===== src/rtl/led_loop.sv =====
// Single lit LED stepping around a ring of NUM_LEDS LEDs, one step every STEP_CYCLES clocks.
// Define LED_LOOP_ACTIVE_LOW_EN to drive LED_INDEX active-low (lit LED = 0).
module led_loop #(
    parameter int NUM_LEDS    = 6,
    parameter int STEP_CYCLES = 13500000
) (
    input  logic                clk,
    input  logic                rst,
    input  logic                right,
    output logic [NUM_LEDS-1:0] LED_INDEX,
    output logic [2:0]          pos
);

    localparam int                CW        = (STEP_CYCLES > 1) ? $clog2(STEP_CYCLES) : 1;
    localparam logic [CW-1:0]     CNT_LAST  = CW'(STEP_CYCLES - 1);
    localparam logic [2:0]        POS_LAST  = 3'(NUM_LEDS - 1);
    localparam logic [NUM_LEDS-1:0] ONE_HOT0 = NUM_LEDS'(1);

    logic [CW-1:0]       count_r;
    logic                step_s;
    logic [2:0]          pos_next_s;
    logic [NUM_LEDS-1:0] led_next_s;

    // Prescaler: free-running modulo-STEP_CYCLES counter.
    always_ff @(posedge clk) begin
        if (rst) begin
            count_r <= {CW{1'b0}};
        end else if (step_s) begin
            count_r <= {CW{1'b0}};
        end else begin
            count_r <= count_r + CW'(1);
        end
    end

    // Step decode and next position with wrap in either direction.
    always_comb begin
        step_s     = (count_r == CNT_LAST);
        pos_next_s = pos;
        if (step_s) begin
            if (right) begin
                if (pos == 3'd0) begin
                    pos_next_s = POS_LAST;
                end else begin
                    pos_next_s = pos - 3'd1;
                end
            end else begin
                if (pos >= POS_LAST) begin
                    pos_next_s = 3'd0;
                end else begin
                    pos_next_s = pos + 3'd1;
                end
            end
        end else begin
            pos_next_s = pos;
        end
    end

    // LED drive derived from the next position so it lands together with pos.
    always_comb begin
`ifdef LED_LOOP_ACTIVE_LOW_EN
        led_next_s = ~(ONE_HOT0 << pos_next_s);
`else
        led_next_s = ONE_HOT0 << pos_next_s;
`endif
    end

    // Registered outputs; reset lights LED 0.
    always_ff @(posedge clk) begin
        if (rst) begin
            pos <= 3'd0;
`ifdef LED_LOOP_ACTIVE_LOW_EN
            LED_INDEX <= ~ONE_HOT0;
`else
            LED_INDEX <= ONE_HOT0;
`endif
        end else begin
            pos       <= pos_next_s;
            LED_INDEX <= led_next_s;
        end
    end

endmodule


===== config.mk =====
export PLATFORM = asap7
export DESIGN_NAME = led_loop
export DESIGN_NICKNAME = d
export VERILOG_FILES = /design/src/rtl/led_loop.sv
export SDC_FILE = /design/constraint.sdc
export NUM_CORES = 1
export LEC_CHECK = 0
export ABC_CLOCK_PERIOD_IN_PS = 315
export BUFFER_PORTS_ARGS = -buffer_cell BUFx2_ASAP7_75t_R
export CAP_MARGIN = 20
export CORE_ASPECT_RATIO = 1.5
export CORE_MARGIN = 1.2
export CORE_UTILIZATION = 40
export CORNER = BC
export DETAILED_ROUTE_END_ITERATION = 8
export GPL_TIMING_DRIVEN = 0
export PLACE_DENSITY = 0.57
export SYNTH_ARGS = -nofsm -noshare
export SYNTH_HDL_FRONTEND = slang
export SYNTH_SLANG_ARGS = --single-unit
export TNS_END_PERCENT = 5

===== constraint.sdc =====
# times in ps, capacitances in fF
create_clock -name clk -period 315 [get_ports clk]
set_input_delay 63 -clock clk [delete_from_list [all_inputs] [get_ports clk]]
set_output_delay 63 -clock clk [all_outputs]
set_load 10 [all_outputs]

==> results of run 1 <==
## registers in the layout (all words and copies together) (netlist names)
name / flops
pos: 3
LED_INDEX: 6
count_r: 24
## through the flow
| step | hold slack, ps | util [%] | total power [mW] | instance area (sq um) | setup slack, ps |
|---|---|---|---|---|---|
| floorplan | 43.8 | - | 0.176 | 23.9 | 92.8 |
| global placement | 44.8 | 46.3 | 0.177 | 26.7 | 84.3 |
| detailed placement | 45.8 | 46.3 | 0.177 | 26.7 | 81.6 |
| CTS | 46.3 | 47.9 | 0.294 | 27.6 | 79.1 |
| global route | 48.2 | 47.9 | 0.300 | 27.6 | 69.5 |
| finish | 46.6 | 47.9 | 0.293 | 27.6 | 78.7 |
## final cells by class
| cell class | instances | area, sq um |
|---|---|---|
| tap | 68 | 1.98 |
| timing repair buffer | 10 | 0.729 |
| inverter | 14 | 0.612 |
| multi-input combinational | 125 | 12.8 |
| clock buffer | 8 | 0.904 |
| buffer | 10 | 0.904 |
| sequential | 33 | 9.62 |
| fill | 302 | 29.9 |
## power by group through the flow
stage	Sequential, mW	Combinational (mW)	Clock (mW)
after detailed placement	0.166	0.0107	0
after global placement	0.166	0.0106	0
after global routing	0.160	0.0112	0.129
final	0.160	0.0107	0.122
after floorplan	0.166	0.00941	0
after CTS	0.160	0.0107	0.124
## synth_stat cells, drive strengths merged
cell | number | share of area (%)
AND5 | 2 | 0.97
INV | 14 | 2.6
OA31 | 2 | 1.8
XOR2 | 4 | 2.7
OR4 | 5 | 2.1
AO21 | 8 | 2.9
BUF | 10 | 3.8
OA211 | 5 | 2.4
OA21 | 3 | 1.3
AND4 | 4 | 1.8
AND2 | 6 | 2.6
OR5 | 6 | 2.9
XNOR2 | 1 | 0.67
OR2 | 7 | 2.8
OAI21 | 7 | 3.4
AND3 | 29 | 11
DFFHQN | 33 | 40
AOI211 | 1 | 0.73
NOR2 | 1 | 0.37
OR3 | 15 | 5.8
NAND2 | 17 | 6.2
NOR3 | 2 | 1.3
## worst paths after layout
check / from / endpoint / slack (ps) / cells after the start
worst max register to register: count_r[0] / count_r[22] / 83 / 7
worst min register to register: count_r[4] / count_r[4] / 47 / 2
worst max-delay path: pos[0] / pos[0] / 79 / 4
worst min-delay path: count_r[4] / count_r[4] / 47 / 2
## worst max-delay path, delay by kind of cell (launching register included)
kind | cells | cell delay [ps]
buf+inv | 4 | 96
flops | 1 | 36
## cells by family after synthesis
| kind of cell | share of synthesized area [%] |
|---|---|
| buffers and inverters | 6.33 |
| XOR/XNOR | 3.35 |
| flip-flops | 40.2 |
| AO/OA/AOI/OAI | 12.6 |
| AND/OR/NAND/NOR | 37.5 |
## layer usage
| layer | global-route usage (%) | up-vias | wire (um) |
|---|---|---|---|
| M3 | 12.3 | 51 | 225 |
| M1 | - | 677 | - |
| M5 | 1.77 | 0 | 11 |
| M6 | 0 | 0 | 0 |
| M2 | 9.19 | 857 | 151 |
| M4 | 1.54 | 10 | 16 |
| M7 | 0 | - | 0 |
==> impl_metrics.py, run 1 <==
metrics = {
    "status": {
        "outcome": "finished clean",
    },
    "grt": {
        "grt-ovfl-total": 0,
        "grt_pass1_vias": 1610,
        "grt_max_degree": 11,
        "grt_pass1_wl_um": 690,
        "grt.total_usage_pct": 5.17,
    },
    "pwr": {
        "vdd_drop_max_mv": 2.03,
        "p_int_mw": 0.232,
        "powerDensity_nw_per_um2": 10600,
        "p_sw_mw": 0.0613,
        "swShare_pct": 20.9,
        "clock_power_share_pct": 41.8,
        "p_leak_nw": 17.6,
        "combPwrFrac_pct": 3.6,
        "seqPwrFrac_pct": 54.6,
    },
    "clock_network": {
        "root_buffer": "BUFx2",
        "cts_resized": 0,
        "clockBufferDepth": 2,
        "htreeDepth": 2,
        "cts_inserted_buffers": 5,
        "cts_setup_buffers": 0,
        "clock_latency_ps": 38,
        "cts_tree": "done",
        "clkSlewWorstSetupHoldPaths_ps": 22,
        "cts_sinks": 33,
        "cts_hold_buf": 0,
    },
    "sta": {
        "rsz0062_at_grt": "no",
        "finalSetupTns_ps": 0,
        "fin_crit_sh_pct": 75.0,
        "worst_slew_pin_slew_ps": 43.6,
        "clock.fmax_mhz": 4230,
        "slew_viol_final": 0,
        "skew_ps": 3.80,
        "min_period_ps": 236,
        "finalHoldViolations": 0,
        "max_slew_margin_pct": 86.4,
        "setup_viol": 0,
    },
    "setup_path": {
        "path_max_fanout": 10,
        "worst_setup_path_start_kind": "flop",
        "path_common_cell": "BUFx2",
        "worst_path_max_delay_cell": "DFFHQNx1",
        "worstPathArrival_ps": 173,
        "worstSetupEndpointType": "primary output",
        "crit_required_ps": 252,
        "cpPeakStageDelay_ps": 36,
        "path_cells": "BUFx2 -> INVx1 -> BUFx2 -> BUFx2",
        "crit_type": "flop to primary output",
    },
    "route": {
        "drc_errors": 0,
        "vias": 1595,
        "ant_nets": 0,
        "vias_per_cell": 5.95,
        "drt_iter0_markers": 42,
        "first_pass_iters": 3,
        "wl_per_cell_um": 1.51,
        "drt-total-wl_um": 405,
    },
    "die": {
        "floorplan.initialDensity_pct": 41.6,
        "die-area_sq_um": 103,
        "core_sq_um": 57.5,
        "pin_count": 12,
        "rows": 34,
        "die_height_um": 11.9,
        "fp.dieW_um": 8.72,
    },
    "yosys": {
        "netlist_area_sq_um": 23.9,
        "syn-num-nets": 185,
        "yosysSeqAreaShare_pct": 40.2,
        "ys_types": 29,
        "yosys_warnings": 1,
        "syn_area_per_cell_sq_um": 0.132,
        "synth-seq-cells": 33,
        "syn-instance-count": 182,
    },
    "finish": {
        "layout_commonest_cell": "DFFHQNx1",
        "areaGrowthSynthToFinish_pct": 15.1,
        "n_antenna_cell": 0,
        "layout_common_cells": "33 x DFFHQNx1, 29 x AND3x1, 22 x BUFx2, 17 x NAND2x1, 14 x INVx1",
        "drive_gt1_share_pct": 30.5,
        "fin_nets": 202,
        "fin_cells": 268,
    },
    "placed_design": {
        "port_buffers": 10,
        "dp_hpwl_um": 313,
        "gp_congestion": 0.483,
        "placed_cells": 260,
    },
    "hold_path": {
        "hold_class": "flop to flop",
    },
    "run": {
        "cap_violations": 0,
    },
}
Power figures use the tool's default switching activity.
==> inputs of run 2 (changes only) <==
- ABC_CLOCK_PERIOD_IN_PS: 315 -> 205
- PLACE_DENSITY: 0.57 -> 0.59
- clock period: 315 -> 205 ps (I/O delays scaled with it)
==> run 2 against run 1 <==
Compared with the run above:
- clock skew shrank 0.28 ps
- final cell count grew 5.6%
- sequential cell count is the same
- final area grew 7.5%
- largest cell class unchanged
- highest routed layer unchanged
==> impl_metrics.py, run 2 (synthesis results as in run 1) <==
metrics = {
    "status": {
        "outcome": "finished clean",
    },
    "setup_path": {
        "cpPeakStageDelay_ps": 42,
        "cp_top_family": "simple AND/OR/NAND/NOR gates",
        "path_max_fanout": 8,
        "path_cells": "OR5x1 -> OR3x2 -> OR3x2 -> BUFx6f -> AO21x1 -> OA211x2",
        "worst_setup_path_start_kind": "flop",
        "r2r-end": "pos[2]",
        "worstPathArrival_ps": 242,
        "crit_required_ps": 243,
        "crit_buf_inv": 1,
        "ff2ff_setup_slack_ps": 0.8,
        "path_common_cell": "OR3x2",
        "timing.rr.start": "count_r[3]",
        "r2r_cells": 6,
        "crit_type": "flop to flop",
        "worstSetupEndpointType": "flop",
        "worst_path_max_delay_cell": "OR5x1",
    },
    "sta": {
        "setup_viol": 0,
        "finalHoldViolations": 0,
        "max_slew_margin_pct": 86.6,
        "min_period_ps": 204,
        "fin_crit_sh_pct": 99.6,
        "slew_viol_final": 0,
        "clock.fmax_mhz": 4900,
        "finalSetupTns_ps": 0,
        "worst_slew_pin_slew_ps": 42.8,
        "skew_ps": 3.52,
        "rsz0062_at_grt": "yes",
    },
    "clock_network": {
        "clkSlewWorstSetupHoldPaths_ps": 26,
        "root_buffer": "BUFx2",
        "clockBufferDepth": 2,
        "cts_sinks": 33,
        "cts_inserted_buffers": 5,
        "clock_latency_ps": 38,
        "htreeDepth": 2,
        "cts_hold_buf": 0,
        "cts_tree": "done",
    },
    "die": {
        "floorplan.initialDensity_pct": 41.6,
        "core_sq_um": 57.5,
        "rows": 34,
        "die_height_um": 11.9,
        "die-area_sq_um": 103,
        "pin_count": 12,
        "fp.dieW_um": 8.72,
    },
    "hold_path": {
        "hold_path_end": "LED_INDEX[0]",
        "hold_path_depth": 4,
        "hold_class": "input port to flop",
        "hp-start": "rst",
    },
    "pwr": {
        "powerDensity_nw_per_um2": 17600,
        "p_leak_nw": 20.4,
        "power_mw": 0.521,
        "vdd_drop_max_mv": 6.37,
    },
    "finish": {
        "layout_commonest_cell": "DFFHQNx1",
        "num-fill-cells": 315,
        "largest_reg_flops": 24,
        "drive_gt1_share_pct": 36.3,
        "n_antenna_cell": 0,
        "layout_common_cells": "33 x DFFHQNx1, 29 x AND3x1, 19 x BUFx2, 17 x NAND2x1, 17 x BUFx3",
        "regMostFlops": "count_r",
        "areaGrowthSynthToFinish_pct": 23.7,
        "fin_nets": 217,
        "largestRegisters": "count_r x24, LED_INDEX x6, pos x3",
    },
    "placed_design": {
        "dp_hpwl_um": 312,
        "gp_congestion": 0.503,
        "port_buffers": 10,
    },
    "grt": {
        "grt_max_degree": 12,
        "grt_pass1_vias": 1687,
        "grt_pass1_wl_um": 721,
        "grt-ovfl-total": 0,
        "grt.total_usage_pct": 5.40,
    },
    "route": {
        "routedLengthm2_um": 153,
        "wl_m3_um": 256,
        "first_pass_iters": 3,
        "vias": 1680,
        "drt_iter0_markers": 48,
        "vias_per_cell": 5.94,
        "drt-total-wl_um": 439,
        "wl_m4_um": 17,
        "drc_errors": 0,
        "ant_nets": 0,
        "wl_per_cell_um": 1.55,
    },
    "run": {
        "cap_violations": 0,
    },
}
-- run 2: how the worst max path moves through the flow --
stage                     startpoint           to  cells past startpoint
after global routing      count_r[4]       pos[2]                      6
after CTS                 count_r[0]  count_r[23]                      8
after global placement    count_r[0]  count_r[22]                      7
final                     count_r[3]       pos[2]                      6
after floorplan           count_r[0]  count_r[22]                      7
after detailed placement  count_r[0]  count_r[22]                      7
-- run 2: timing repair --
| item | 4_1_cts | 5_1_grt |
|---|---|---|
| endpoints found under the hold margin | 0 | 0 |
| pin swaps | 11 | 10 |
| setup buffers | 11 | 6 |
| endpoints found under the setup margin | 21 | 25 |
| gates resized for setup | 5 | 3 |
-- run 2: report_power, final --
| part | internal [mW] | switching, mW |
|---|---|---|
| registers | 0.243 | 0.00105 |
| clock network | 0.163 | 0.0904 |
| logic | 0.0122 | 0.0107 |
| total | 0.418 | 0.102 |
-- run 2: cell type report --
| type | count | area, sq um | area share (%) |
|---|---|---|---|
| Buffer | 8 | 0.919 | 3.10 |
| Tap cell | 68 | 1.98 | 6.70 |
| Multi-Input combinational cell | 125 | 12.9 | 43.7 |
| Sequential cell | 33 | 9.62 | 32.5 |
| Clock buffer | 8 | 1.27 | 4.28 |
| Inverter | 14 | 0.612 | 2.07 |
| Timing Repair Buffer | 27 | 2.26 | 7.63 |
-- run 2: metrics by stage --
step | area, sq um | std cells | setup WS [ps] | hold slack, ps | util [%]
after CTS | 29.2 | 279 | -7.00 | 38.2 | 50.8
after detailed placement | 26.7 | 260 | -28.1 | 46.5 | 46.3
after global placement | 26.7 | 260 | -25.6 | 44.9 | 46.3
final | 29.6 | 283 | 0.790 | 38.5 | 51.5
after floorplan | 23.9 | 182 | -17.2 | 43.8 | -
after global routing | 29.6 | 283 | -7.14 | 38.1 | 51.5
-- run 2: metal layers --
layer	track usage [%]	share of wire [%]
M7	0	0
M6	0	0
M5	1.68	2.5
M4	1.26	3.9
M3	13.4	58
M2	9.45	35
-- run 2: worst reg2reg max path, stage delays in order (launching register included) --
cell and delay, ps:
DFFHQNx1 42, OR5x1 42, OR3x2 34, OR3x2 30, BUFx6f 17, AO21x1 17, OA211x2 21
==> inputs of run 3 (changes only) <==
- ABC_CLOCK_PERIOD_IN_PS: 205 -> 240
- GPL_ROUTABILITY_DRIVEN: default -> 0
- PLACE_DENSITY: 0.59 -> 0.57
- clock period: 205 -> 240 ps (I/O delays scaled with it)
==> run 3 against run 2 <==
Compared with the run above:
- clock power shrank 37%
- die area is the same
- clock-buffer cell count is the same
- final area shrank 6.9%
- highest routed layer unchanged
- non-clock buffer count shrank 15
- fmax shrank 12%
- sequential cell count is the same
- utilization shrank 3.5 points
- worst hold slack gained 7.5 ps
- total power shrank 26%
==> impl_metrics.py, run 3 (synthesis results as in run 1) <==
metrics = {
    "setup_path": {
        "worst_path_max_delay_cell": "DFFHQNx2",
        "cpPeakStageDelay_ps": 53,
        "crit_type": "flop to flop",
        "path_max_fanout": 10,
        "cp_top_family": "simple AND/OR/NAND/NOR gates",
        "crit_buf_inv": 2,
        "crit_required_ps": 271,
        "worst_setup_path_start_kind": "flop",
        "worstPathArrival_ps": 263,
        "path_cells": "OR5x1 -> BUFx3 -> OR3x1 -> BUFx3 -> OR4x1 -> XOR2x2 -> AND2x2",
        "path_common_cell": "BUFx3",
        "worstSetupEndpointType": "flop",
    },
    "pwr": {
        "p_sw_mw": 0.0803,
        "power_mw": 0.384,
        "p_leak_nw": 17.6,
        "vdd_drop_max_mv": 2.66,
        "seqPwrFrac_pct": 54.6,
        "powerDensity_nw_per_um2": 13900,
        "combPwrFrac_pct": 3.6,
        "clock_power_share_pct": 41.8,
        "swShare_pct": 20.9,
        "p_int_mw": 0.304,
    },
    "sta": {
        "max_slew_margin_pct": 86.4,
        "finalHoldViolations": 0,
        "setup_viol": 0,
        "worst_slew_pin_slew_ps": 43.5,
        "clock.fmax_mhz": 4300,
        "slew_viol_final": 0,
        "rsz0062_at_grt": "no",
        "finalSetupTns_ps": 0,
        "skew_ps": 3.50,
        "fin_ws_ps": 7.68,
        "fin_crit_sh_pct": 96.8,
        "min_period_ps": 232,
    },
    "route": {
        "drc_errors": 0,
        "drt-total-wl_um": 403,
        "wl_per_cell_um": 1.50,
        "first_pass_iters": 3,
        "routedLengthm2_um": 151,
        "wl_m3_um": 225,
        "ant_nets": 0,
        "vias_per_cell": 5.90,
        "vias": 1582,
        "wl_m4_um": 15,
        "drt_iter0_markers": 42,
    },
    "clock_network": {
        "cts_inserted_buffers": 5,
        "cts_tree": "done",
        "root_buffer": "BUFx2",
        "clock_latency_ps": 38,
        "cts_sinks": 33,
        "cts_setup_buffers": 0,
        "clkSlewWorstSetupHoldPaths_ps": 23,
        "htreeDepth": 2,
        "clockBufferDepth": 2,
    },
    "die": {
        "floorplan.initialDensity_pct": 41.6,
        "die_height_um": 11.9,
        "rows": 34,
        "core_sq_um": 57.5,
        "pin_count": 12,
        "die-area_sq_um": 103,
        "fp.dieW_um": 8.72,
    },
    "finish": {
        "n_antenna_cell": 0,
        "fin_nets": 202,
        "regArea_sq_um": 9.64,
        "largestRegisters": "count_r x24, LED_INDEX x6, pos x3",
        "finalInstanceArea_sq_um": 27.6,
        "areaGrowthSynthToFinish_pct": 15.2,
        "multi_input_area_sq_um": 12.8,
        "layout_common_cells": "32 x DFFHQNx1, 29 x AND3x1, 22 x BUFx2, 17 x NAND2x1, 14 x INVx1",
        "drive_gt1_share_pct": 31.0,
        "regMostFlops": "count_r",
        "num-fill-cells": 303,
        "largest_reg_flops": 24,
        "layout_commonest_cell": "DFFHQNx1",
    },
    "placed_design": {
        "place_area_sq_um": 26.7,
        "preCtsSetupSlack_ps": 6.63,
        "port_buffers": 10,
        "dp_hpwl_um": 313,
    },
    "hold_path": {
        "hold_class": "input port to flop",
    },
    "grt": {
        "grt_pass1_wl_um": 690,
        "grt_pass1_vias": 1610,
        "grt_max_degree": 11,
        "grt.total_usage_pct": 5.17,
        "grt-ovfl-total": 0,
    },
    "run": {
        "cap_violations": 0,
    },
    "status": {
        "outcome": "finished clean",
    },
}
[run 3: cell count changes in the layout (fill, tap and decap cells not counted), sizes merged]
cell,change
BUF,-15
[run 3: final timing paths]
path                   start      endpoint  slack (ps)  depth (start not counted)
setup / recovery  count_r[0]   count_r[22]           8                          7
hold / removal           rst  LED_INDEX[0]          46                          4
setup reg to reg  count_r[0]   count_r[22]           8                          7
hold reg to reg   count_r[4]    count_r[4]          46                          2
[run 3: layout make-up]
type                    count  area share (%)
clock buffers               8            3.28
multi-input cells         125            46.4
flip-flops and latches     33            35.0
plain buffers              10            3.28
repair buffers             10            2.64
well taps                  68            7.19
inverters                  14            2.22
[run 3: power groups by stage]
stage                     clock network [mW]  registers [mW]  logic (mW)
final                                  0.161           0.210      0.0140
after global routing                   0.169           0.210      0.0146
after CTS                              0.163           0.210      0.0141
after detailed placement                   0           0.218      0.0140
after global placement                     0           0.218      0.0139
after floorplan                            0           0.218      0.0123
[run 3: what timing repair did]
action                     in CTS  in global routing
gates resized for setup         0                  1
setup endpoints to repair       0                  1
hold buffers                    0                  0
[run 3: layer usage]
metal | vias up | part of all wire (%) | global-route usage [%]
M7 | - | 0 | 0
M6 | 0 | 0 | 0
M5 | 0 | 2.7 | 1.77
M4 | 10 | 3.7 | 1.54
M3 | 45 | 56 | 12.3
M2 | 850 | 37 | 9.19
M1 | 677 | - | -
[run 3: worst reg2reg max path, stage by stage (launching register included)]
cell and delay [ps]:
DFFHQNx2 53, OR5x1 31, BUFx3 19, OR3x1 23, BUFx3 19, OR4x1 39, XOR2x2 29, AND2x2 14
[run 3: stage by stage]
step,hold WS (ps),std cells,util [%]
after floorplan,43.8,182,-
after global placement,44.8,260,46.3
after detailed placement,45.8,260,46.3
after CTS,45.7,268,47.9
after global routing,46.7,268,47.9
final,46.0,268,47.9
